This design was run with modified .lib files in place of the original ASAP7 PDK's. Gate delays, capacitances and power were changed (see the excerpt below), so these are not the results of the original ASAP7. The PDK's .lef, .gds and wire RC files are unchanged.

File: config.mk
export PLATFORM = asap7
export DESIGN_NAME = uart_rx_os
export DESIGN_NICKNAME = d
export VERILOG_FILES = /design/src/rtl/uart_pkg.sv /design/src/rtl/uart_os_tick.sv /design/src/rtl/uart_rx_os.sv
export SDC_FILE = /design/constraint.sdc
export NUM_CORES = 1
export LEC_CHECK = 0
export BUFFER_PORTS_ARGS = -buffer_cell BUFx2_ASAP7_75t_R
export CELL_PAD_IN_SITES_DETAIL_PLACEMENT = 1
export CELL_PAD_IN_SITES_GLOBAL_PLACEMENT = 2
export CORE_MARGIN = 1
export CORE_UTILIZATION = 46
export CORNER = TC
export CTS_CLUSTER_DIAMETER = 50
export DETAILED_ROUTE_END_ITERATION = 7
export PLACE_DENSITY_LB_ADDON = 0.1
export SLEW_MARGIN = 40
export SYNTH_ARGS = -nofsm -noshare
export SYNTH_HDL_FRONTEND = slang
export SYNTH_SLANG_ARGS = --single-unit
export TC_NLDM_LIB_FILES = /design/modified/asap7sc7p5t_AO_RVT_TT_nldm_211120.lib /design/modified/asap7sc7p5t_INVBUF_RVT_TT_nldm_220122.lib /design/modified/asap7sc7p5t_OA_RVT_TT_nldm_211120.lib /design/modified/asap7sc7p5t_SIMPLE_RVT_TT_nldm_211120.lib /design/modified/asap7sc7p5t_SEQ_RVT_TT_nldm_220123.lib
File: constraint.sdc
# times in ps, capacitances in fF
create_clock -name sysclk -period 480 [get_ports sysclk]
set_clock_uncertainty 5 [all_clocks]
set_input_delay 96 -clock sysclk [delete_from_list [all_inputs] [get_ports sysclk]]
set_output_delay 96 -clock sysclk [all_outputs]
set_load 10 [all_outputs]
File: src/rtl/uart_pkg.sv
// Shared definitions for the oversampling UART receiver: state encoding,
// majority vote, parity and baud-divider helpers.
package uart_pkg;

    typedef enum logic [2:0] {
        ST_IDLE   = 3'd0,
        ST_START  = 3'd1,
        ST_DATA   = 3'd2,
        ST_PARITY = 3'd3,
        ST_STOP   = 3'd4
    } rx_state_t;

    localparam int MAX_DATA_BITS = 9;

    function automatic logic maj3(input logic a, input logic b, input logic c);
        return (a & b) | (a & c) | (b & c);
    endfunction

    // Rounded sysclk cycles per oversample tick.
    function automatic int calc_div(input longint clk_hz, input longint baud, input longint os);
        longint den;
        den = baud * os;
        return int'((clk_hz + den / 64'sd2) / den);
    endfunction

    // Zero padding of narrower words leaves the parity unchanged.
    function automatic logic parity_expect(input logic [MAX_DATA_BITS-1:0] data, input logic odd);
        return odd ? ~^data : ^data;
    endfunction

endpackage

File: src/rtl/uart_os_tick.sv
// Oversample tick generator: sysclk divider plus per-bit sample counter,
// both restarted by align so the sample phase tracks the start edge.
module uart_os_tick #(
    parameter int DIV        = 651,
    parameter int OVERSAMPLE = 16
) (
    input  logic sysclk,
    input  logic reset,
    input  logic align,
    output logic tick,
    output logic mid_sample,
    output logic bit_done
);

    localparam int DIV_W  = (DIV > 1) ? $clog2(DIV) : 1;
    localparam int SAMP_W = $clog2(OVERSAMPLE);
    localparam logic [DIV_W-1:0]  DIV_LAST  = DIV_W'(DIV - 1);
    localparam logic [SAMP_W-1:0] SAMP_LAST = SAMP_W'(OVERSAMPLE - 1);
    localparam logic [SAMP_W-1:0] WIN_LO    = SAMP_W'(OVERSAMPLE / 2 - 1);
    localparam logic [SAMP_W-1:0] WIN_HI    = SAMP_W'(OVERSAMPLE / 2 + 1);

    logic [DIV_W-1:0]  div_cnt_r;
    logic [SAMP_W-1:0] samp_cnt_r;
    logic              wrap_s;
    logic              in_window_s;

    assign wrap_s      = (div_cnt_r == DIV_LAST);
    assign in_window_s = (samp_cnt_r >= WIN_LO) && (samp_cnt_r <= WIN_HI);

    // Divider and sample counter with registered tick qualifiers.
    always_ff @(posedge sysclk or negedge reset) begin
        if (!reset) begin
            div_cnt_r  <= {DIV_W{1'b0}};
            samp_cnt_r <= {SAMP_W{1'b0}};
            tick       <= 1'b0;
            mid_sample <= 1'b0;
            bit_done   <= 1'b0;
        end else if (align) begin
            div_cnt_r  <= {DIV_W{1'b0}};
            samp_cnt_r <= {SAMP_W{1'b0}};
            tick       <= 1'b0;
            mid_sample <= 1'b0;
            bit_done   <= 1'b0;
        end else begin
            tick       <= wrap_s;
            mid_sample <= wrap_s && in_window_s;
            bit_done   <= wrap_s && (samp_cnt_r == WIN_HI);
            if (wrap_s) begin
                div_cnt_r  <= {DIV_W{1'b0}};
                samp_cnt_r <= (samp_cnt_r == SAMP_LAST) ? {SAMP_W{1'b0}} : samp_cnt_r + 1'b1;
            end else begin
                div_cnt_r  <= div_cnt_r + 1'b1;
            end
        end
    end

endmodule

File: src/rtl/uart_rx_os.sv
// Parametrised oversampling UART receiver with valid/ready output and error flags.
// Optional parity bit is compiled in with the UART_RX_PARITY_EN macro.
module uart_rx_os
    import uart_pkg::*;
#(
    parameter int CLK_HZ     = 100000000,
    parameter int BAUD       = 9600,
    parameter int DATA_BITS  = 8,
    parameter int STOP_BITS  = 1,
    parameter int OVERSAMPLE = 16,
    parameter int PARITY_ODD = 0
) (
    input  logic                 sysclk,
    input  logic                 reset,
    input  logic                 rxd,
    output logic [DATA_BITS-1:0] rx_data,
    output logic                 rx_valid,
    input  logic                 rx_ready,
    output logic                 frame_err,
    output logic                 parity_err,
    output logic                 overrun,
    output logic                 rx_busy
);

    localparam int         DIV       = calc_div(longint'(CLK_HZ), longint'(BAUD), longint'(OVERSAMPLE));
    localparam logic [3:0] DATA_LAST = 4'(DATA_BITS - 1);
    localparam logic       STOP_LAST = (STOP_BITS == 2);

    if (DATA_BITS < 5 || DATA_BITS > MAX_DATA_BITS || STOP_BITS < 1 || STOP_BITS > 2 ||
        OVERSAMPLE < 8 || (OVERSAMPLE % 2) != 0 || PARITY_ODD < 0 || PARITY_ODD > 1 || DIV < 1) begin : g_bad_cfg
        $error("uart_rx_os: illegal parameter combination");
    end

    rx_state_t            state_r;
    logic                 sync1_r;
    logic                 rx_sync_r;
    logic                 rx_prev_r;
    logic [3:0]           bit_cnt_r;
    logic                 stop_cnt_r;
    logic [1:0]           samp_r;
    logic [DATA_BITS-1:0] data_sr_r;
    logic                 frame_err_r;
    logic                 commit_r;
    logic                 start_edge_s;
    logic                 maj_s;
    logic                 tick;
    logic                 mid_sample;
    logic                 bit_done;
`ifdef UART_RX_PARITY_EN
    logic                 parity_bad_r;
`endif

    assign start_edge_s = (state_r == ST_IDLE) && rx_prev_r && !rx_sync_r;
    assign maj_s        = maj3(samp_r[1], samp_r[0], rx_sync_r);

    uart_os_tick #(
        .DIV        (DIV),
        .OVERSAMPLE (OVERSAMPLE)
    ) u_tick (
        .sysclk     (sysclk),
        .reset      (reset),
        .align      (start_edge_s),
        .tick       (tick),
        .mid_sample (mid_sample),
        .bit_done   (bit_done)
    );

    // Two-flop synchroniser plus one history flop for the falling-edge detect.
    always_ff @(posedge sysclk or negedge reset) begin
        if (!reset) begin
            sync1_r   <= 1'b1;
            rx_sync_r <= 1'b1;
            rx_prev_r <= 1'b1;
        end else begin
            sync1_r   <= rxd;
            rx_sync_r <= sync1_r;
            rx_prev_r <= rx_sync_r;
        end
    end

    // Receive FSM: start qualification, data shift, optional parity, stop check.
    always_ff @(posedge sysclk or negedge reset) begin
        if (!reset) begin
            state_r     <= ST_IDLE;
            rx_busy     <= 1'b0;
            bit_cnt_r   <= 4'd0;
            stop_cnt_r  <= 1'b0;
            samp_r      <= 2'b00;
            data_sr_r   <= {DATA_BITS{1'b0}};
            frame_err_r <= 1'b0;
            commit_r    <= 1'b0;
`ifdef UART_RX_PARITY_EN
            parity_bad_r <= 1'b0;
`endif
        end else begin
            commit_r <= 1'b0;
            case (state_r)
                ST_IDLE: begin
                    if (start_edge_s) begin
                        state_r    <= ST_START;
                        rx_busy    <= 1'b1;
                        bit_cnt_r  <= 4'd0;
                        stop_cnt_r <= 1'b0;
                    end
                end
                default: begin
                    if (tick && mid_sample) begin
                        samp_r <= {samp_r[0], rx_sync_r};
                        if (bit_done) begin
                            case (state_r)
                                ST_START: begin
                                    if (maj_s) begin
                                        state_r <= ST_IDLE;
                                        rx_busy <= 1'b0;
                                    end else begin
                                        state_r     <= ST_DATA;
                                        frame_err_r <= 1'b0;
`ifdef UART_RX_PARITY_EN
                                        parity_bad_r <= 1'b0;
`endif
                                    end
                                end
                                ST_DATA: begin
                                    data_sr_r <= {maj_s, data_sr_r[DATA_BITS-1:1]};
                                    if (bit_cnt_r == DATA_LAST) begin
`ifdef UART_RX_PARITY_EN
                                        state_r <= ST_PARITY;
`else
                                        state_r <= ST_STOP;
`endif
                                    end else begin
                                        bit_cnt_r <= bit_cnt_r + 4'd1;
                                    end
                                end
`ifdef UART_RX_PARITY_EN
                                ST_PARITY: begin
                                    parity_bad_r <= maj_s != parity_expect(MAX_DATA_BITS'(data_sr_r), PARITY_ODD != 0);
                                    state_r      <= ST_STOP;
                                end
`endif
                                ST_STOP: begin
                                    frame_err_r <= frame_err_r | ~maj_s;
                                    // Leave at mid-stop so a following start edge is not missed.
                                    if (stop_cnt_r == STOP_LAST) begin
                                        commit_r <= 1'b1;
                                        state_r  <= ST_IDLE;
                                        rx_busy  <= 1'b0;
                                    end else begin
                                        stop_cnt_r <= stop_cnt_r + 1'b1;
                                    end
                                end
                                default: begin
                                    state_r <= ST_IDLE;
                                    rx_busy <= 1'b0;
                                end
                            endcase
                        end
                    end
                end
            endcase
        end
    end

    // Output register: accept a committed word unless an unread word is still held.
    always_ff @(posedge sysclk or negedge reset) begin
        if (!reset) begin
            rx_data    <= {DATA_BITS{1'b0}};
            rx_valid   <= 1'b0;
            frame_err  <= 1'b0;
            parity_err <= 1'b0;
            overrun    <= 1'b0;
        end else begin
            overrun <= 1'b0;
            if (commit_r && (!rx_valid || rx_ready)) begin
                rx_valid  <= 1'b1;
                rx_data   <= data_sr_r;
                frame_err <= frame_err_r;
`ifdef UART_RX_PARITY_EN
                parity_err <= parity_bad_r;
`else
                parity_err <= 1'b0;
`endif
            end else if (commit_r) begin
                overrun <= 1'b1;
            end else if (rx_valid && rx_ready) begin
                rx_valid <= 1'b0;
            end
        end
    end

endmodule

File: asap7_excerpts/config.mk
# Excerpt of asap7/config.mk
# The design's config.mk overrides what is set with ?=.
export DONT_USE_CELLS          = *x1p*_ASAP7* *xp*_ASAP7*
export DONT_USE_CELLS          += SDF* ICG*
export IO_PLACER_H             ?= M4
export IO_PLACER_V             ?= M5
export MIN_ROUTING_LAYER       ?= M2
export MIN_CLK_ROUTING_LAYER   ?= M4
export MAX_ROUTING_LAYER       ?= M7
File: asap7_excerpts/tech.lef
# Excerpt of asap7/lef/asap7_tech_1x_201209.lef
LAYER M2
  TYPE ROUTING ;
  DIRECTION HORIZONTAL ;
  WIDTH 0.018 ;
  PITCH 0.045 0.036 ;
END M2
LAYER M3
  TYPE ROUTING ;
  DIRECTION VERTICAL ;
  PITCH 0.036 ;
  WIDTH 0.018 ;
END M3
LAYER M4
  TYPE ROUTING ;
  DIRECTION HORIZONTAL ;
  PITCH 0.048 ;
  WIDTH 0.024 ;
END M4
LAYER M5
  TYPE ROUTING ;
  DIRECTION VERTICAL ;
  PITCH 0.048 ;
  WIDTH 0.024 ;
END M5
LAYER M6
  TYPE ROUTING ;
  DIRECTION HORIZONTAL ;
  PITCH 0.064 ;
  WIDTH 0.032 ;
END M6
LAYER M7
  TYPE ROUTING ;
  DIRECTION VERTICAL ;
  PITCH 0.064 ;
  WIDTH 0.032 ;
  TYPE ROUTING ;
  DIRECTION VERTICAL ;
END M7
# Excerpt of asap7/lef/asap7sc7p5t_28_R_1x_220121a.lef
SITE asap7sc7p5t
  CLASS CORE ;
  SIZE 0.054 BY 0.270 ;
END asap7sc7p5t
File: asap7_excerpts/setRC.tcl
# Excerpt of asap7/setRC.tcl
# Resistance in kohm and capacitance in fF, per um of wire. Final timing uses extracted values instead.
set_layer_rc -layer M2 -resistance 4.62311E-02 -capacitance 1.84542E-01
set_layer_rc -layer M3 -resistance 3.63251E-02 -capacitance 1.53955E-01
set_layer_rc -layer M4 -resistance 2.03083E-02 -capacitance 1.89434E-01
set_layer_rc -layer M5 -resistance 1.93005E-02 -capacitance 1.71593E-01
set_layer_rc -layer M6 -resistance 1.18619E-02 -capacitance 1.76146E-01
set_layer_rc -layer M7 -resistance 1.25311E-02 -capacitance 1.47030E-01
set_wire_rc -signal -resistance 3.23151E-02 -capacitance 1.73323E-01
set_wire_rc -clock -resistance 5.13971E-02 -capacitance 1.44549E-01
File: asap7_excerpts/modified/cells.lib
/* modified .lib: these are not the original PDK's values */
/* Excerpt of the modified library that the flow read. Cells: for some kinds of gate, the type with
   the most total area after synthesis of run 1. It also covers part of the worst setup path after
   layout of run 1. Delay tables are given for some arcs of that path, cut to the rows and columns
   near its slews and loads. Of an arc's conditions, only those that set its delay on the path are
   kept. Further tables are examples, with their first few index points only. Units and nominal
   conditions, the same in each file, are given once. Other cells, attributes and tables are
   omitted. */
/* /design/modified/asap7sc7p5t_AO_RVT_TT_nldm_211120.lib (modified) */
library (asap7sc7p5t_AO_RVT_TT_nldm_211120) {
  delay_model : table_lookup;
  capacitive_load_unit (1,ff);
  leakage_power_unit : "1pW";
  time_unit : "1ps";
  voltage_unit : "1V";
  input_threshold_pct_fall : 50;
  input_threshold_pct_rise : 50;
  nom_voltage : 0.7;
  output_threshold_pct_fall : 50;
  output_threshold_pct_rise : 50;
  slew_lower_threshold_pct_fall : 10;
  slew_lower_threshold_pct_rise : 10;
  slew_upper_threshold_pct_fall : 90;
  slew_upper_threshold_pct_rise : 90;
  lu_table_template (delay_template_7x7_x1) {
    variable_1 : input_net_transition;
    variable_2 : total_output_net_capacitance;
  }
  cell (AO221x1_ASAP7_75t_R) {
    area : 0.1458;
    pin (Y) {
      direction : output;
      function : "(A1 * A2) + (B1 * B2) + (C)";
      timing () {
        related_pin : "A2";
        timing_sense : positive_unate;
        timing_type : combinational;
        when : "(A1 * !B1 * !B2 * !C)";
        cell_rise (delay_template_7x7_x1) {
          index_1 ("10, 20, 40");
          index_2 ("0.72, 1.44");
          values ( \
            "27.2643, 30.9588", \
            "29.5262, 33.2255", \
            "34.0803, 37.7603" \
          );
        }
      }
    }
    pin (A1) {
      direction : input;
      capacitance : 0.410562;
    }
    pin (A2) {
      direction : input;
      capacitance : 0.380717;
    }
    pin (B1) {
      direction : input;
      capacitance : 0.450517;
    }
    pin (B2) {
      direction : input;
      capacitance : 0.42191;
    }
    pin (C) {
      direction : input;
      capacitance : 0.419042;
    }
  }
  cell (AOI21x1_ASAP7_75t_R) {
    area : 0.11664;
    leakage_power () {
      value : 139.655;
    }
    pin (Y) {
      direction : output;
      function : "(!A1 * !B) + (!A2 * !B)";
    }
    pin (A1) {
      direction : input;
      capacitance : 0.967892;
    }
    pin (A2) {
      direction : input;
      capacitance : 0.838061;
    }
    pin (B) {
      direction : input;
      capacitance : 0.986902;
    }
  }
}
/* /design/modified/asap7sc7p5t_INVBUF_RVT_TT_nldm_220122.lib (modified) */
library (asap7sc7p5t_INVBUF_RVT_TT_nldm_211120) {
  lu_table_template (delay_template_7x7_x1) {
    variable_1 : input_net_transition;
    variable_2 : total_output_net_capacitance;
  }
  power_lut_template (power_template_7x7_x1) {
    variable_1 : input_transition_time;
    variable_2 : total_output_net_capacitance;
  }
  cell (BUFx6f_ASAP7_75t_R) {
    area : 0.1458;
    leakage_power () {
      value : 957.696;
    }
    pin (Y) {
      direction : output;
      function : "A";
      timing () {
        related_pin : "A";
        timing_sense : positive_unate;
        timing_type : combinational;
        cell_rise (delay_template_7x7_x1) {
          index_1 ("5, 10");
          index_2 ("2.88, 5.76, 11.52");
          values ( \
            "9.25401, 10.7796, 13.4586", \
            "10.3445, 11.8669, 14.5498" \
          );
        }
      }
    }
    pin (A) {
      direction : input;
      capacitance : 1.44344;
    }
  }
  cell (INVx1_ASAP7_75t_R) {
    area : 0.04374;
    leakage_power () {
      value : 85.9468;
    }
    pin (Y) {
      direction : output;
      function : "!A";
      timing () {
        related_pin : "A";
        timing_sense : negative_unate;
        timing_type : combinational;
        cell_rise (delay_template_7x7_x1) {
          index_1 ("5, 10");
          index_2 ("0.72, 1.44");
          values ( \
            "6.14736, 8.75871", \
            "7.74243, 10.3382" \
          );
        }
      }
      internal_power () {
        related_pin : "A";
        rise_power (power_template_7x7_x1) {
          index_1 ("5, 10, 20");
          index_2 ("0.72, 1.44");
          values ( \
            "0.172638, 0.177155", \
            "0.165057, 0.169318", \
            "0.162398, 0.165092" \
          );
        }
      }
    }
    pin (A) {
      direction : input;
      capacitance : 0.595131;
    }
  }
}
/* /design/modified/asap7sc7p5t_OA_RVT_TT_nldm_211120.lib (modified) */
library (asap7sc7p5t_OA_RVT_TT_nldm_211120) {
  lu_table_template (delay_template_7x7_x1) {
    variable_1 : input_net_transition;
    variable_2 : total_output_net_capacitance;
  }
  cell (OA21x2_ASAP7_75t_R) {
    area : 0.10206;
    leakage_power () {
      value : 218.721;
    }
    pin (Y) {
      direction : output;
      function : "(A1 * B) + (A2 * B)";
      timing () {
        related_pin : "A1";
        timing_sense : positive_unate;
        timing_type : combinational;
        cell_rise (delay_template_7x7_x1) {
          index_1 ("5, 10");
          index_2 ("1.44, 2.88, 5.76");
          values ( \
            "15.7762, 18.5345, 23.3221", \
            "16.9137, 19.6702, 24.4518" \
          );
        }
      }
    }
    pin (A1) {
      direction : input;
      capacitance : 0.687808;
    }
    pin (A2) {
      direction : input;
      capacitance : 0.725265;
    }
    pin (B) {
      direction : input;
      capacitance : 0.710091;
    }
  }
}
/* /design/modified/asap7sc7p5t_SIMPLE_RVT_TT_nldm_211120.lib (modified) */
library (asap7sc7p5t_SIMPLE_RVT_TT_nldm_211120) {
  lu_table_template (delay_template_7x7_x1) {
    variable_1 : input_net_transition;
    variable_2 : total_output_net_capacitance;
  }
  power_lut_template (power_template_7x7_x1) {
    variable_1 : input_transition_time;
    variable_2 : total_output_net_capacitance;
  }
  cell (AND2x2_ASAP7_75t_R) {
    area : 0.08748;
    leakage_power () {
      value : 229.173;
    }
    pin (Y) {
      direction : output;
      function : "(A * B)";
      timing () {
        related_pin : "A";
        timing_sense : positive_unate;
        timing_type : combinational;
        cell_rise (delay_template_7x7_x1) {
          index_1 ("5, 10, 20");
          index_2 ("1.44, 2.88, 5.76");
          values ( \
            "17.8557, 21.1482, 26.8688", \
            "18.9687, 22.2513, 27.9939", \
            "21.09, 24.367, 30.0949" \
          );
        }
      }
      internal_power () {
        related_pin : "B";
        rise_power (power_template_7x7_x1) {
          index_1 ("5, 10");
          index_2 ("1.44, 2.88");
          values ( \
            "0.316926, 0.331273", \
            "0.310804, 0.324995" \
          );
        }
      }
    }
    pin (A) {
      direction : input;
      capacitance : 0.594491;
    }
    pin (B) {
      direction : input;
      capacitance : 0.647376;
    }
  }
  cell (MAJx2_ASAP7_75t_R) {
    area : 0.13122;
    leakage_power () {
      value : 377.551;
    }
    pin (Y) {
      direction : output;
      function : "(A * B) + (A * C) + (B * C)";
      timing () {
        related_pin : "A";
        timing_sense : positive_unate;
        timing_type : combinational;
        cell_rise (delay_template_7x7_x1) {
          index_1 ("5, 10");
          index_2 ("1.44, 2.88, 5.76");
          values ( \
            "12.8658, 15.1488, 19.0252", \
            "13.7416, 16.0201, 19.8963" \
          );
        }
      }
    }
    pin (A) {
      direction : input;
      capacitance : 0.639451;
    }
    pin (B) {
      direction : input;
      capacitance : 1.20665;
    }
    pin (C) {
      direction : input;
      capacitance : 1.02614;
    }
  }
  cell (NAND2x1_ASAP7_75t_R) {
    area : 0.08748;
    leakage_power () {
      value : 183.383;
    }
    pin (Y) {
      direction : output;
      function : "(!A) + (!B)";
    }
    pin (A) {
      direction : input;
      capacitance : 1.22783;
    }
    pin (B) {
      direction : input;
      capacitance : 1.22801;
    }
  }
  cell (NAND3x2_ASAP7_75t_R) {
    area : 0.2916;
    pin (Y) {
      direction : output;
      function : "(!A) + (!B) + (!C)";
      timing () {
        related_pin : "B";
        timing_sense : negative_unate;
        timing_type : combinational;
        cell_rise (delay_template_7x7_x1) {
          index_1 ("80, 160");
          index_2 ("5.76, 11.52, 23.04");
          values ( \
            "28.055, 36.5377, 50.5639", \
            "38.8006, 50.1472, 67.9464" \
          );
        }
      }
    }
    pin (A) {
      direction : input;
      capacitance : 3.27836;
    }
    pin (B) {
      direction : input;
      capacitance : 3.20462;
    }
    pin (C) {
      direction : input;
      capacitance : 2.95699;
    }
  }
  cell (NOR2x1_ASAP7_75t_R) {
    area : 0.08748;
    leakage_power () {
      value : 100.937;
    }
    pin (Y) {
      direction : output;
      function : "(!A * !B)";
      timing () {
        related_pin : "A";
        timing_sense : negative_unate;
        timing_type : combinational;
        cell_rise (delay_template_7x7_x1) {
          index_1 ("5, 10");
          index_2 ("0.72, 1.44");
          values ( \
            "6.07748, 7.91469", \
            "7.06208, 8.91379" \
          );
        }
      }
    }
    pin (A) {
      direction : input;
      capacitance : 1.09148;
    }
    pin (B) {
      direction : input;
      capacitance : 1.10873;
    }
  }
  cell (OR3x1_ASAP7_75t_R) {
    area : 0.08748;
    leakage_power () {
      value : 155.095;
    }
    pin (Y) {
      direction : output;
      function : "(A) + (B) + (C)";
      timing () {
        related_pin : "C";
        timing_sense : positive_unate;
        timing_type : combinational;
        cell_rise (delay_template_7x7_x1) {
          index_1 ("20, 40, 80");
          index_2 ("11.52, 23.04");
          values ( \
            "35.5683, 61.4528", \
            "38.2036, 64.0942", \
            "41.7001, 67.5934" \
          );
        }
      }
    }
    pin (A) {
      direction : input;
      capacitance : 0.680235;
    }
    pin (B) {
      direction : input;
      capacitance : 0.636021;
    }
    pin (C) {
      direction : input;
      capacitance : 0.63635;
    }
  }
  cell (TIEHIx1_ASAP7_75t_R) {
    area : 0.04374;
    leakage_power () {
      value : 1.25387;
    }
    pin (H) {
      direction : output;
      function : "1";
    }
  }
  cell (XNOR2x2_ASAP7_75t_R) {
    area : 0.16038;
    leakage_power () {
      value : 503.824;
    }
    pin (Y) {
      direction : output;
      function : "(A * B) + (!A * !B)";
      timing () {
        related_pin : "A";
        timing_sense : positive_unate;
        timing_type : combinational;
        when : "B";
        cell_rise (delay_template_7x7_x1) {
          index_1 ("5, 10");
          index_2 ("1.44, 2.88, 5.76");
          values ( \
            "17.6518, 20.6308, 25.7467", \
            "18.5825, 21.5612, 26.6781" \
          );
        }
      }
    }
    pin (A) {
      direction : input;
      capacitance : 0.826757;
    }
    pin (B) {
      direction : input;
      capacitance : 0.799296;
    }
  }
}
/* /design/modified/asap7sc7p5t_SEQ_RVT_TT_nldm_220123.lib (modified) */
library (asap7sc7p5t_SEQ_RVT_TT_nldm_220123) {
  lu_table_template (delay_template_7x7) {
    variable_1 : input_net_transition;
    variable_2 : total_output_net_capacitance;
  }
  power_lut_template (passive_power_template_7x1) {
    variable_1 : input_transition_time;
  }
  cell (DFFASRHQNx1_ASAP7_75t_R) {
    area : 0.37908;
    leakage_power () {
      value : 386.664;
    }
    pin (QN) {
      direction : output;
      function : "IQN";
      timing () {
        related_pin : "CLK";
        timing_sense : non_unate;
        timing_type : rising_edge;
        cell_fall (delay_template_7x7) {
          index_1 ("10, 20, 40");
          index_2 ("5.76, 11.52, 23.04");
          values ( \
            "81.5508, 102.954, 141.339", \
            "84.8803, 106.285, 144.672", \
            "90.4953, 111.916, 150.272" \
          );
        }
      }
    }
    pin (CLK) {
      direction : input;
      capacitance : 0.583253;
      internal_power () {
        when : "(!D * !RESETN * !SETN * !QN)";
        rise_power (passive_power_template_7x1) {
          index_1 ("5, 10, 20");
          values ( \
            "0.38717, 0.382957, 0.375881" \
          );
        }
      }
    }
    pin (D) {
      direction : input;
      capacitance : 0.707716;
    }
    pin (RESETN) {
      direction : input;
      capacitance : 0.932135;
    }
    pin (SETN) {
      direction : input;
      capacitance : 1.36011;
    }
    ff (IQN,IQNN) {
      clear : "!SETN";
      clocked_on : "CLK";
      next_state : "!D";
      preset : "!RESETN";
    }
  }
}
# results with the modified .lib
# Word level (Yosys, flattened, before mapping)
# Cells that the tools add are included.
[classes]
bitwise_logic = 8
n_reduce_logical = 27
mux = 47
n_addsub = 4
n_eq_ne = 15
magnitude_cmp = 2
[ops]
columns = ["cell", "n"]
rows = [
  ["two-way mux 4 bit", 9],
  ["two-way mux 1 bit", 26],
  ["two-way mux 10 bit", 2],
  ["two-way mux 3 bit", 6],
  ["AND reduction 5 bit", 3],
  ["nonzero test 2 bit", 7],
  ["adder 10 x 1 -> 10 bit (second input constant)", 1],
  ["equality test 10 bit (second input constant)", 1],
  ["!= test 3 bit (second input constant)", 3],
  ["case mux 3 bit (3 select lines)", 1],
  ["adder 4 x 1 -> 4 bit (second input constant)", 2],
  ["equality test 4 bit (second input constant)", 2],
  ["logical AND 1 bit", 8],
  ["!= test 2 bit (second input constant)", 4],
  ["AND reduction 4 bit", 2],
  ["AND reduction 6 bit", 1],
  ["equality test 4 x 3 -> 1 bit (second input constant)", 1],
  ["greater-or-equal comparator 4 x 3 -> 1 bit (second input constant)", 1],
  ["less-or-equal comparator 4 bit (second input constant)", 1],
  ["AND reduction 2 bit", 2],
  ["AND 1 bit", 3],
  ["equality test 3 x 1 -> 1 bit (second input constant)", 1],
  ["equality test 3 x 2 -> 1 bit (second input constant)", 1],
  ["equality test 3 bit (second input constant)", 1],
  ["10 further kinds", 14],
]
[totals]
register_bits = 52
in_bits = 4
word_cells = 123
out_inout_bits = 13

# Depth between registers and ports, before layout
# Gate-level depths: netlist of run 1.
[logic_depth]
ltp_word = 8
depth_mapped = 7
ltp_nobuf = 4

# By module
# A second synthesis of run 1 with hierarchy kept.
[unflattened]
hier_cells = 240
area_unflattened_um2 = 36.858
[by_module_without_submodules]
columns = ["mod", "area_per_inst_um2", "n_inst", "seq_area_each_um2", "cells_each"]
rows = [
  ["uart_rx_os", 23.722, 1, 12.889, 152],
  ["uart_os_tick", 13.137, 1, 6.444, 88],
]

# Least setup slack after synthesis of run 1
# Ideal clock, no wire load.
[synth_path]
kind = "flip-flop to output port"
start = "reg rx_valid"
end = "out rx_valid"
arrival_time_ps = 120.1
path_slack_ps = 258.9
path_stages_with_launch = 2
t_required_ps = 379.0
n_path_buf = 0
cell_sequence = "DFFASRHQNx1 INVx1"
[synth_lines]
columns = ["element", "line", "text"]
rows = [
  ["from (decl)", "uart_rx_os.sv:17", "output logic rx_valid,"],
  ["from (signal assigned)", "uart_rx_os.sv:168", "rx_valid <= 1'b0;"],
  ["from (signal assigned)", "uart_rx_os.sv:175", "rx_valid <= 1'b1;"],
  ["from (signal assigned)", "uart_rx_os.sv:186", "rx_valid <= 1'b0;"],
]
# No word-level cell between the ends.

# Worst setup path in the final report of run 1
[layout_path]
start = "reg state_r[0]"
end = "reg bit_cnt_r[1]"
[layout_via]
elab_chain_cells = 5
elab_cells_between_ends = 11
cone_classes = "3 x eq/ne; 1 x mux; 7 x reduce/logical"
[layout_rtl]
columns = ["element", "line", "text"]
rows = [
  ["from (decl)", "uart_rx_os.sv:34", "rx_state_t state_r;"],
  ["from (signal assigned)", "uart_rx_os.sv:84", "state_r <= ST_IDLE;"],
  ["from (signal assigned)", "uart_rx_os.sv:100", "state_r <= ST_START;"],
  ["from (signal assigned)", "uart_rx_os.sv:113", "state_r <= ST_IDLE;"],
  ["logical NOT 3 bit", "uart_rx_os.sv:53, uart_rx_os.sv:97", ""],
  ["logical AND 1 bit (2 in series)", "uart_rx_os.sv:53", "assign start_edge_s = (state_r == ST_IDLE) && rx_prev_r && !rx_sync_r;"],
  ["!= test 2 bit (no source line)", "n/a", ""],
  ["AND reduction 5 bit (no source line)", "n/a", ""],
  ["to (signal assigned)", "uart_rx_os.sv:132", "bit_cnt_r <= bit_cnt_r + 4'd1;"],
  ["to (decl)", "uart_rx_os.sv:38", "logic [3:0] bit_cnt_r;"],
]
# Parallel ways exist; a longest one is shown, timed or not.
# A chain may end at the register's enable or synchronous reset.

# The excerpt's cells in the synthesized netlist of run 1
[synth_cells_by_type]
columns = ["cell_type", "n", "area_um2"]
rows = [
  ["DFFASRHQNx1", 51, 19.333],
  ["AND2x2", 21, 1.837],
  ["INVx1", 38, 1.662],
  ["NAND2x1", 19, 1.662],
  ["OA21x2", 13, 1.327],
  ["AOI21x1", 9, 1.050],
  ["OR3x1", 8, 0.700],
  ["NOR2x1", 7, 0.612],
  ["AO221x1", 3, 0.437],
  ["BUFx6f", 3, 0.437],
  ["XNOR2x2", 2, 0.321],
  ["NAND3x2", 1, 0.292],
  ["MAJx2", 1, 0.131],
  ["TIEHIx1", 1, 0.044],
  ["types not in the excerpt (21)", 66, 7.319],
  ["all cells", 243, 37.164],
]

# Cell delays on the worst setup path of the routed design of run 1
# Extracted parasitics: loads include the wires, and delays are computed at the effective capacitance, not at the whole load.
[layout_path_start]
kind = "flip-flop to flip-flop"
launch_clk_at_ps = 37.1
[layout_path_arcs]
columns = ["cell_type", "pins", "edges", "input_wire_delay_ps", "input_slew_ps", "output_load_fF", "arc_delay_ps", "out_arrival_ps"]
rows = [
  ["DFFASRHQNx1", "CLK to QN", "rise to fall", 0.0, 32.4, 9.42, 101.6, 138.7],
  ["NAND3x2", "B to Y", "fall to rise", 0.9, 83.3, 11.58, 36.2, 175.8],
  ["OR3x1", "C to Y", "rise to rise", 1.7, 45.4, 16.09, 48.3, 225.8],
  ["AO221x1", "A1 to Y", "rise to rise", 0.9, 86.4, 2.59, 56.7, 283.5],
  ["AO221x1", "A2 to Y", "rise to rise", 0.1, 30.7, 0.84, 32.6, 316.2],
]
[layout_capture]
arrival_time_ps = 316.2
t_required_ps = 496.1
path_slack_ps = 179.9

# results with the modified .lib
==> flow_summary_export.csv, run 1 <==
group,metric,value,unit
power,p_leak,39.8,nW
clock_network,cts_made_buffers,5,
final_layout,fin_nets,309,
worst_setup_path,endpoint_kind,"register",
synth,yosysTopAreaCellShare,52.0,%
worst_setup_path,crit_family,"flip-flops",
clock_network,cts_tree,"done",
floorplanning,coreArea,77.0,um^2
worst_setup_path,slowest_delay,102,ps
floorplanning,initial_core_util,48.3,%
route,initialDrtViolationCount,27,
power,p_seq_share,52.3,%
floorplanning,rows,32,
synth,synth_warnings,1,
synth,ys_ff_latch,51,
clock_network,clkSinkCount,51,
final_layout,area_growth,12.5,%
place,placed_cells,362,
place,dp_hpwl,444,um
outcome,status,"finished, final reports clean",
route,first_pass_iters,2,
worst_setup_path,path_cells,"NAND3x2 > OR3x1 > AO221x1 > AO221x1",
sta,timing.fmax,3.33,GHz
place,place_congestion,0.530,
power,clkPwrFrac,18.1,%
route,via_per_inst,6.21,
synth,synth_area,37.2,um^2
clock_network,ctsHtreeMaxLevel,2,
power,p_per_area,8850,nW/um^2
synth,netlist_top_cells_area,"DFFASRHQNx1 52%, AND2x2 4.9%, INVx1 4.5%",
synth,synth_seq_area_share,52.0,%
floorplanning,fp.dieH,11.0,um
sta,finalMaxSlewViolations,0,
global_route,grt_max_degree,52,
worst_setup_path,path_buf_inv,0,
clock_network,clockBufferDepth,2,
sta,period_needed,300,ps
power,ir_drop,2.17,mV
power,p_sw,131,uW
clock_network,path_clk_slew,32,ps
final_layout,drive_gt1_share,22.9,%
worst_setup_path,worstPathMaxFanout,18,
sta,tightest_slew,176,ps
global_route,grt_first_pass_wirelength,1030,um
final_layout,layout.cells.non_filler,370,
floorplanning,dieArea,121,um^2
worst_setup_path,critPathKind,"register to register",
place,place.port_buffers,15,
worst_setup_path,critPathRequiredTime,496,ps
sta,rsz0062_at_grt,"false",
synth,yosysTopAreaCell,"DFFASRHQNx1",
floorplanning,ios,17,
sta,period_share,62.5,%
synth,synth.most_common_cell,"DFFASRHQNx1",
route,routed_wl,612,um
route,detail_route.wl_per_cell,1.65,um
power,p_sw_share,35.4,%
synth,synth-main-ff-cell,"DFFASRHQNx1",
sta,slew_headroom,45.1,%
global_route,grt_use_total,6.46,%
hold_path,min_path_type,"register to register",
global_route,grt_pass1_vias,2189,
worst_setup_path,start_kind,"register",
clock_network,cts_setup_buffers,0,
synth,async_flop_share,100,%
clock_network,cts-root-buf,"BUFx2",
synth,synth_common_cells,"51 x DFFASRHQNx1, 38 x INVx1, 21 x AND2x2, 19 x NAND2x1",
synth,syn_inst,243,
power,internal_power,239,uW
global_route,gr-total-overflow,0,
sta,tns,0,ps
floorplanning,die_x,11.0,um
sta,hold_viol,0,
worst_setup_path,cp_common_cell,"AO221x1",
clock_network,clk_latency,38,ps
worst_setup_path,crit_arrival,316,ps
final_layout,n_antenna_cell,0,
clock_network,cts-resized-gates,0,
clock_network,hold_buffers,0,
worst_setup_path,cpMaxStageDelayCell,"DFFASRHQNx1",
synth,synthDistinctLibCells,35,
route,route.vias.total,2299,
route,drc_errors,0,
job,maxCapViolCount,0,
route,antenna_violating_nets_post_route,0,
power,p_comb_share,29.6,%
synth,avgSynthCellArea,0.153,um^2
sta,finalSetupViolations,0,
-- metal layers --
metal	wire, um	GRT usage (%)	vias to the layer above
M5	14	1.78	0
M2	247	14.7	1322
M4	32	1.82	18
M6	0	0	0
M1	-	-	881
M3	318	13.2	78
M7	0	0	-
-- sequential cells by signal (all words and copies together) (netlist names) --
| name | cells |
|---|---|
| sync1_r | 1 |
| rx_sync_r | 1 |
| u_tick.mid_sample | 1 |
| rx_data | 8 |
| u_tick.tick | 1 |
| overrun | 1 |
| bit_cnt_r | 4 |
| commit_r | 1 |
| u_tick.div_cnt_r | 10 |
| data_sr_r | 8 |
| rx_busy | 1 |
| frame_err_r | 1 |
| u_tick.bit_done | 1 |
| samp_r | 2 |
| frame_err | 1 |
| rx_valid | 1 |
| u_tick.samp_cnt_r | 4 |
| state_r | 3 |
| rx_prev_r | 1 |
-- per-stage QoR --
step           instance area [um^2]  worst slack [ps]  utilization [%]  power, mW  hold slack (ps)
6_report                       41.8               180             54.3      0.370             39.1
4_1_cts                        41.8               181             54.3      0.371             39.2
3_3_place_gp                   41.3               186             53.6      0.307             40.8
3_5_place_dp                   41.3               184             53.6      0.307             41.2
5_1_grt                        41.8               166             54.3      0.381             37.8
2_1_floorplan                  39.4               259                -      0.308             40.6
-- path summary, 6_finish.rpt --
kind	to	from	slack, ps	cells past startpoint
worst min register to register	rx_sync_r	sync1_r	39	1
min in group asynchronous	data_sr_r[5]	reset	76	1
max in group asynchronous	rx_prev_r	reset	318	1
worst max register to register	bit_cnt_r[1]	state_r[0]	180	4
worst min-delay path	rx_sync_r	sync1_r	39	1
worst max-delay path	bit_cnt_r[1]	state_r[0]	180	4
-- cells by family (layout without fill, tap and decap cells) --
| family | Yosys count | count (layout) | synth area share, % |
|---|---|---|---|
| simple gates | 90 | 90 | 22.9 |
| flops | 51 | 51 | 52.0 |
| buf+inv | 49 | 62 | 7.45 |
| compound gates | 47 | 47 | 15.7 |
| xor+xnor | 3 | 3 | 1.29 |
| other cells | 2 | 52 | 0.235 |
| fa+ha+maj | 1 | 1 | 0.353 |
-- area by class of cell --
cell class                 count  area [um^2]
clock buffer                   5        0.365
tie                           52         2.27
fill                         536         35.2
clock inverter                 3        0.160
tap                           64         1.87
sequential                    51         19.3
inverter                      39         1.74
multi-input combinational    141         15.0
timing repair buffer          15         1.09
-- worst reg2reg max path, delay by kind of cell, from the launching register on --
family           cells  stage delay (ps)
flip-flops           1              102
AO/OA/AOI/OAI        2               90
AND/OR/NAND/NOR      2               87
-- cells in the final DEF (no fill, tap or decap), types with 2 or more instances in the layout --
| cell type | n |
|---|---|
| XNOR2x2 | 2 |
| AND3x1 | 13 |
| TIEHIx1 | 51 |
| OR4x1 | 4 |
| AO22x1 | 2 |
| INVx1 | 40 |
| AO221x1 | 3 |
| AND2x2 | 21 |
| AND5x1 | 5 |
| OR5x1 | 3 |
| OR2x2 | 3 |
| INVx3 | 2 |
| AOI22x1 | 2 |
| AND4x1 | 5 |
| OA21x2 | 13 |
| OA31x2 | 4 |
| DFFASRHQNx1 | 51 |
| AO21x1 | 6 |
| AOI21x1 | 9 |
| OR3x1 | 8 |
| OAI21x1 | 5 |
| NOR2x1 | 7 |
| NAND2x1 | 19 |
| BUFx2 | 20 |
-- power groups by stage --
stage	sequential, mW	combinational [mW]	clock (mW)
5_1_grt	0.196	0.114	0.0710
6_report	0.194	0.110	0.0669
3_5_place_dp	0.198	0.109	0
4_1_cts	0.194	0.109	0.0681
3_3_place_gp	0.198	0.109	0
2_1_floorplan	0.184	0.124	0
Note: power is estimated with default switching activity, not from simulation.
==> run 2: changes to the inputs <==
Settings changed: ABC_AREA set to 1, CORE_UTILIZATION 46 to 42.
Clock period 480 ps to 295 ps, I/O delays scaled along.
# results with the modified .lib
==> run 2 against run 1 <==
- synthesized cell count up 9.5%
- sequential cell count unchanged
- area after synthesis increased by 4.6%
- critical path type unchanged
- critical endpoint is now state_r[0]
- largest power group unchanged
==> flow_summary_export.csv, run 2 <==
group,metric,value,unit
final_layout,fin_area,44.2,um^2
clock_network,cts-root-buf,"BUFx2",
route,antenna_violating_nets_post_route,0,
synth,synth_area,38.9,um^2
worst_setup_path,worstPathMaxFanout,8,
final_layout,largest_register,"u_tick.div_cnt_r",
power,clkPwrFrac,19.6,%
power,p_per_area,13200,nW/um^2
synth,avgSynthCellArea,0.146,um^2
global_route,grt_use_total,5.56,%
floorplanning,rows,35,
power,ir_drop,3.72,mV
floorplanning,ios,17,
place,place.port_buffers,15,
final_layout,drive_gt1_share,18.3,%
synth,synth-main-ff-cell,"DFFASRHQNx1",
sta,tns,0,ps
synth,synth_warnings,1,
floorplanning,fp.dieH,11.6,um
clock_network,ctsHtreeMaxLevel,2,
clock_network,cts_tree,"done",
clock_network,clkSinkCount,51,
worst_setup_path,start_kind,"register",
final_layout,largest_register_ffs,10,
power,p_comb_share,32.3,%
synth,netlist_top_cells_area,"DFFASRHQNx1 50%, NAND2x1 10%, NOR2x1 7.9%",
global_route,gr-total-overflow,0,
global_route,grt_max_degree,27,
sta,slew_headroom,68.9,%
clock_network,path_clk_slew,35,ps
route,routed_wl,561,um
global_route,grt_first_pass_wirelength,1000,um
sta,finalMaxSlewViolations,0,
route,drc_errors,0,
final_layout,mostFrequentLayoutCells,"51 x DFFASRHQNx1, 51 x TIEHIx1, 46 x INVx1",
sta,tightest_slew,99.4,ps
route,initialDrtViolationCount,36,
floorplanning,die_x,11.6,um
job,maxCapViolCount,0,
final_layout,n_antenna_cell,0,
worst_setup_path,crit_arrival,235,ps
route,first_pass_iters,3,
worst_setup_path,critPathRequiredTime,310,ps
synth,synth_common_cells,"51 x DFFASRHQNx1, 45 x INVx1, 45 x NAND2x1, 35 x NOR2x1, 15 x OA21x2",
clock_network,clockBufferDepth,2,
final_layout,fin_nets,337,
synth,synth.most_common_cell,"DFFASRHQNx1",
synth,synth_seq_area_share,49.8,%
sta,period_needed,220,ps
synth,ys_ff_latch,51,
outcome,status,"finished, final reports clean",
floorplanning,initial_core_util,43.0,%
sta,hold_viol,0,
floorplanning,coreArea,90.3,um^2
power,p_leak,46.0,nW
sta,finalSetupViolations,0,
route,route.vias.total,2158,
global_route,grt_pass1_vias,2180,
sta,holdWs,13.4,ps
place,dpl_cell_area,43.5,um^2
synth,syn_inst,266,
place,place_congestion,0.514,
route,via_per_inst,5.34,
final_layout,area_growth,13.7,%
sta,period_share,74.6,%
synth,synthDistinctLibCells,26,
power,p_sw_share,38.8,%
place,dp_hpwl,420,um
synth,async_flop_share,100,%
clock_network,clk_latency,39,ps
power,p_sw,226,uW
worst_setup_path,endpoint_kind,"register",
route,detail_route.wl_per_cell,1.39,um
sta,rsz0062_at_grt,"false",
synth,yosysTopAreaCell,"DFFASRHQNx1",
clock_network,cts_setup_buffers,0,
power,p_seq_share,48.1,%
worst_setup_path,critPathKind,"register to register",
final_layout,reg_top3,"u_tick.div_cnt_r: 10 flops, data_sr_r: 8 flops, rx_data: 8 flops",
synth,yosysTopAreaCellShare,49.8,%
sta,timing.fmax,4.54,GHz
hold_path,min_path_type,"input pin to register",
power,internal_power,357,uW
floorplanning,dieArea,135,um^2
clock_network,cts_made_buffers,5,
## run 2: cell count changes in the layout (fill, tap and decap cells not counted), sizes merged, moves of 4 or more
cell	before	now
AND2	21	0
AND3	13	4
AND4	5	0
AND5	5	0
AOI21	9	3
INV	42	50
NAND2	19	47
NAND3	1	6
NOR2	7	41
OA31	4	0
OAI21	5	12
OR4	4	0
## run 2: worst paths after layout
path | from | to | slack (ps) | cells after the start
worst max-delay path | state_r[1] | state_r[0] | 75 | 6
worst min-delay path | rxd | sync1_r | 13 | 2
worst max register to register | state_r[1] | state_r[0] | 75 | 6
worst min register to register | sync1_r | rx_sync_r | 40 | 1
max in group asynchronous | reset | rx_data[4] | 198 | 2
min in group asynchronous | reset | u_tick.div_cnt_r[4] | 15 | 1
## run 2: routing by layer
metal / vias to the layer above / global-route usage, % / routed length, um
M2: 1215 / 13.3 / 248
M6: 0 / 0 / 0
M1: 883 / - / -
M5: 0 / 1.25 / 11
M7: - / 0 / 0
M4: 13 / 1.51 / 24
M3: 47 / 11.1 / 277
## run 2: final cells by class
class,instances,area [um^2]
clock inverters,3,0.219
well taps,70,2.04
clock buffers,5,0.365
repair buffers,17,1.25
inverters,47,2.16
tie cells,52,2.27
multi-input cells,159,16.5
fillers,612,46.2
flip-flops and latches,51,19.3
## run 2: kinds of logic after synthesis
kind of cell             synth area share (%)
AO/OA/AOI/OAI                            10.5
XOR/XNOR                                 3.71
adder cells (fa/ha/maj)                 0.338
buffers and inverters                    7.50
flip-flops                               49.8
other                                   0.225
AND/OR/NAND/NOR                          28.0
## run 2: worst max-delay path: stages (launching register included)
cell and delay [ps]:
DFFASRHQNx1 100, INVx5 15, NOR2x2 19, NOR2x2 15, NOR2x2 21, NOR2x1 15, OAI21x1 10
## run 2: through the flow
step	total power, mW	util (%)	worst slack (ps)	std cells
6_report	0.583	48.9	74.9	404
5_1_grt	0.604	48.9	66.5	404
4_1_cts	0.589	48.8	72.1	403
3_5_place_dp	0.478	48.2	73.4	395
3_3_place_gp	0.476	48.2	76.3	395
2_1_floorplan	0.457	-	96.5	316
## run 2: repair_timing
| action | in CTS | in global routing |
|---|---|---|
| hold buffers | 0 | 1 |
| hold endpoints to repair | 0 | 1 |
| gates resized for setup | 0 | 0 |
## run 2: power by group through the flow
stage,registers (mW),logic (mW),clock network (mW)
3_3_place_gp,0.288,0.188,0
5_1_grt,0.283,0.199,0.122
3_5_place_dp,0.289,0.189,0
4_1_cts,0.281,0.190,0.118
2_1_floorplan,0.285,0.171,0
6_report,0.281,0.188,0.114
==> run 3: changes to the inputs <==
Settings changed: ABC_AREA 1 to 0.
Clock period 295 ps to 225 ps, I/O delays scaled along.
# results with the modified .lib
==> run 3 against run 2 <==
- utilization increased by 2.6 points
- first-iteration DRC count increased by 31%
- clock power increased by 32%
- via count increased by 8.0%
- cell count decreased by 1.5%
- sequential share of layout area about the same
- count of clock-buffer cells in the layout unchanged
- total power increased by 51%
- combinational power increased by 91%
- register-to-register slack got worse by 68 ps
- hold slack got worse by 11 ps
- largest cell class unchanged
- worst setup slack got worse by 68 ps
- critical path type unchanged
==> flow_summary_export.csv, run 3 (synthesized netlist as in run 1, its figures left out) <==
group,metric,value,unit
worst_setup_path,reg2reg_to,"bit_cnt_r[2]",
power,ir_drop,5.39,mV
final_layout,reg_top3,"u_tick.div_cnt_r: 10 flops, data_sr_r: 8 flops, rx_data: 8 flops",
floorplanning,die_x,11.4,um
floorplanning,dieArea,130,um^2
route,m4_length,28,um
global_route,grt_max_degree,29,
final_layout,mostFrequentLayoutCells,"51 x DFFASRHQNx1, 51 x TIEHIx1, 38 x INVx1",
worst_setup_path,path_cells,"BUFx6f > NAND3x2 > OR3x1 > AO221x1 > AO221x1",
worst_setup_path,cp_common_cell,"AO221x1",
final_layout,postLayoutCoreUtil,51.5,%
clock_network,clockBufferDepth,2,
outcome,status,"finished, final reports clean",
route,route.vias.total,2331,
sta,period_needed,218,ps
worst_setup_path,critPathKind,"register to register",
worst_setup_path,ff2ff_setup_slack,7,ps
sta,finalSetupViolations,0,
floorplanning,coreArea,85.8,um^2
clock_network,ctsHtreeMaxLevel,2,
clock_network,cts-root-buf,"BUFx2",
sta,period_share,96.9,%
place,place_congestion,0.552,
place,dp_hpwl,466,um
floorplanning,ios,17,
final_layout,fin_nets,333,
route,routed_wl,628,um
route,wl_m3,337,um
sta,finalMaxSlewViolations,0,
worst_setup_path,crit_arrival,238,ps
route,detail_route.wl_per_cell,1.58,um
sta,slew_headroom,67.9,%
final_layout,n_antenna_cell,0,
global_route,grt_first_pass_wirelength,1070,um
floorplanning,initial_core_util,43.3,%
clock_network,clkSinkCount,51,
final_layout,largest_register,"u_tick.div_cnt_r",
sta,rsz0062_at_grt,"false",
power,p_leak,48.1,nW
worst_setup_path,slowest_delay,67,ps
worst_setup_path,worstPathMaxFanout,10,
clock_network,cts_made_buffers,5,
route,first_pass_iters,2,
sta,tightest_slew,103,ps
clock_network,path_clk_slew,34,ps
route,antenna_violating_nets_post_route,0,
final_layout,area_growth,18.8,%
hold_path,min_path_type,"input pin to async pin",
floorplanning,rows,34,
route,via_per_inst,5.86,
job,maxCapViolCount,0,
final_layout,drive_gt1_share,29.1,%
clock_network,cts_tree,"done",
sta,holdWs,2.60,ps
global_route,grt_use_m3,13.8,%
place,placed_cells,385,
route,drc_errors,0,
sta,timing.fmax,4.59,GHz
final_layout,nFillCells,587,
floorplanning,fp.dieH,11.4,um
route,wl_m2,248,um
global_route,grt_most_used_layer,"M3",
final_layout,layout.cells.non_filler,398,
worst_setup_path,endpoint_kind,"register",
worst_setup_path,cpMaxStageDelayCell,"DFFASRHQNx1",
route,initialDrtViolationCount,47,
worst_setup_path,start_kind,"register",
worst_setup_path,r2r-start,"state_r[0]",
power,p_per_area,20000,nW/um^2
global_route,gr-total-overflow,0,
global_route,gr-usage-m2,13.1,%
place,place.port_buffers,15,
final_layout,largest_register_ffs,10,
global_route,grt_use_total,6.17,%
sta,hold_viol,0,
worst_setup_path,critPathRequiredTime,245,ps
sta,tns,0,ps
global_route,grt_pass1_vias,2324,
global_route,m4_usage,1.29,%
worst_setup_path,ff2ff_path_depth,5,
clock_network,clk_latency,39,ps
run 3: cell count changes in the layout (fill, tap and decap cells not counted), moves of 8 or more:
cell	change
NOR2x1	-28
AND2x2	+21
INVx1	-8
NAND2x1	-26
AND3x1	+9
BUFx3	+18
run 3: per-stage QoR:
stage | worst slack (ps) | cell area (um^2) | total power, mW
2_1_floorplan | 11.1 | 39.4 | 0.657
3_3_place_gp | 7.25 | 43.2 | 0.724
3_5_place_dp | 1.94 | 43.2 | 0.726
4_1_cts | 4.67 | 44.1 | 0.885
5_1_grt | 0.377 | 44.1 | 0.908
6_report | 6.92 | 44.1 | 0.882
run 3: worst max path at each step:
stage,from,endpoint,depth (start not counted)
global placement,state_r[1],bit_cnt_r[1],4
detailed placement,state_r[2],bit_cnt_r[1],4
global route,state_r[0],bit_cnt_r[2],5
finish,state_r[0],bit_cnt_r[2],5
floorplan,u_tick.div_cnt_r[1],u_tick.bit_done,4
CTS,state_r[0],bit_cnt_r[2],5
run 3: where the power goes:
part | internal [mW] | total [mW] | switching, mW
clock | 0.0489 | 0.150 | 0.101
combinational | 0.193 | 0.360 | 0.167
sequential | 0.343 | 0.372 | 0.0285
run 3: worst max-delay path, delay by kind of cell (launching register included):
kind	cells	cell delay, ps
flip-flops	1	67
AND/OR/NAND/NOR	2	40
AO/OA/AOI/OAI	2	73
buffers and inverters	1	17
run 3: what timing repair did:
item                                   4_1_cts  5_1_grt
setup buffers                                2        0
setup endpoints to repair                    1        2
resized for setup                            0        0
pin swaps                                    0        2
hold buffers                                 3        0
endpoints found under the hold margin        2        0
run 3: layer usage:
layer | share of wire [%] | vias to the layer above
M7 | 0 | -
M6 | 0 | 0
M5 | 1.9 | 0
M4 | 4.5 | 12
M3 | 54 | 59
M2 | 39 | 1331
M1 | - | 929
run 3: cell type report:
type                    count  area (um^2)  share of cell area (%)
flip-flops and latches     51         19.3                    43.8
inverters                  39         1.74                    3.93
clock inverters             3        0.219                   0.495
multi-input cells         141         15.0                    33.9
well taps                  68         1.98                    4.49
tie cells                  52         2.27                    5.15
clock buffers               5        0.365                   0.826
repair buffers             39         3.27                    7.40
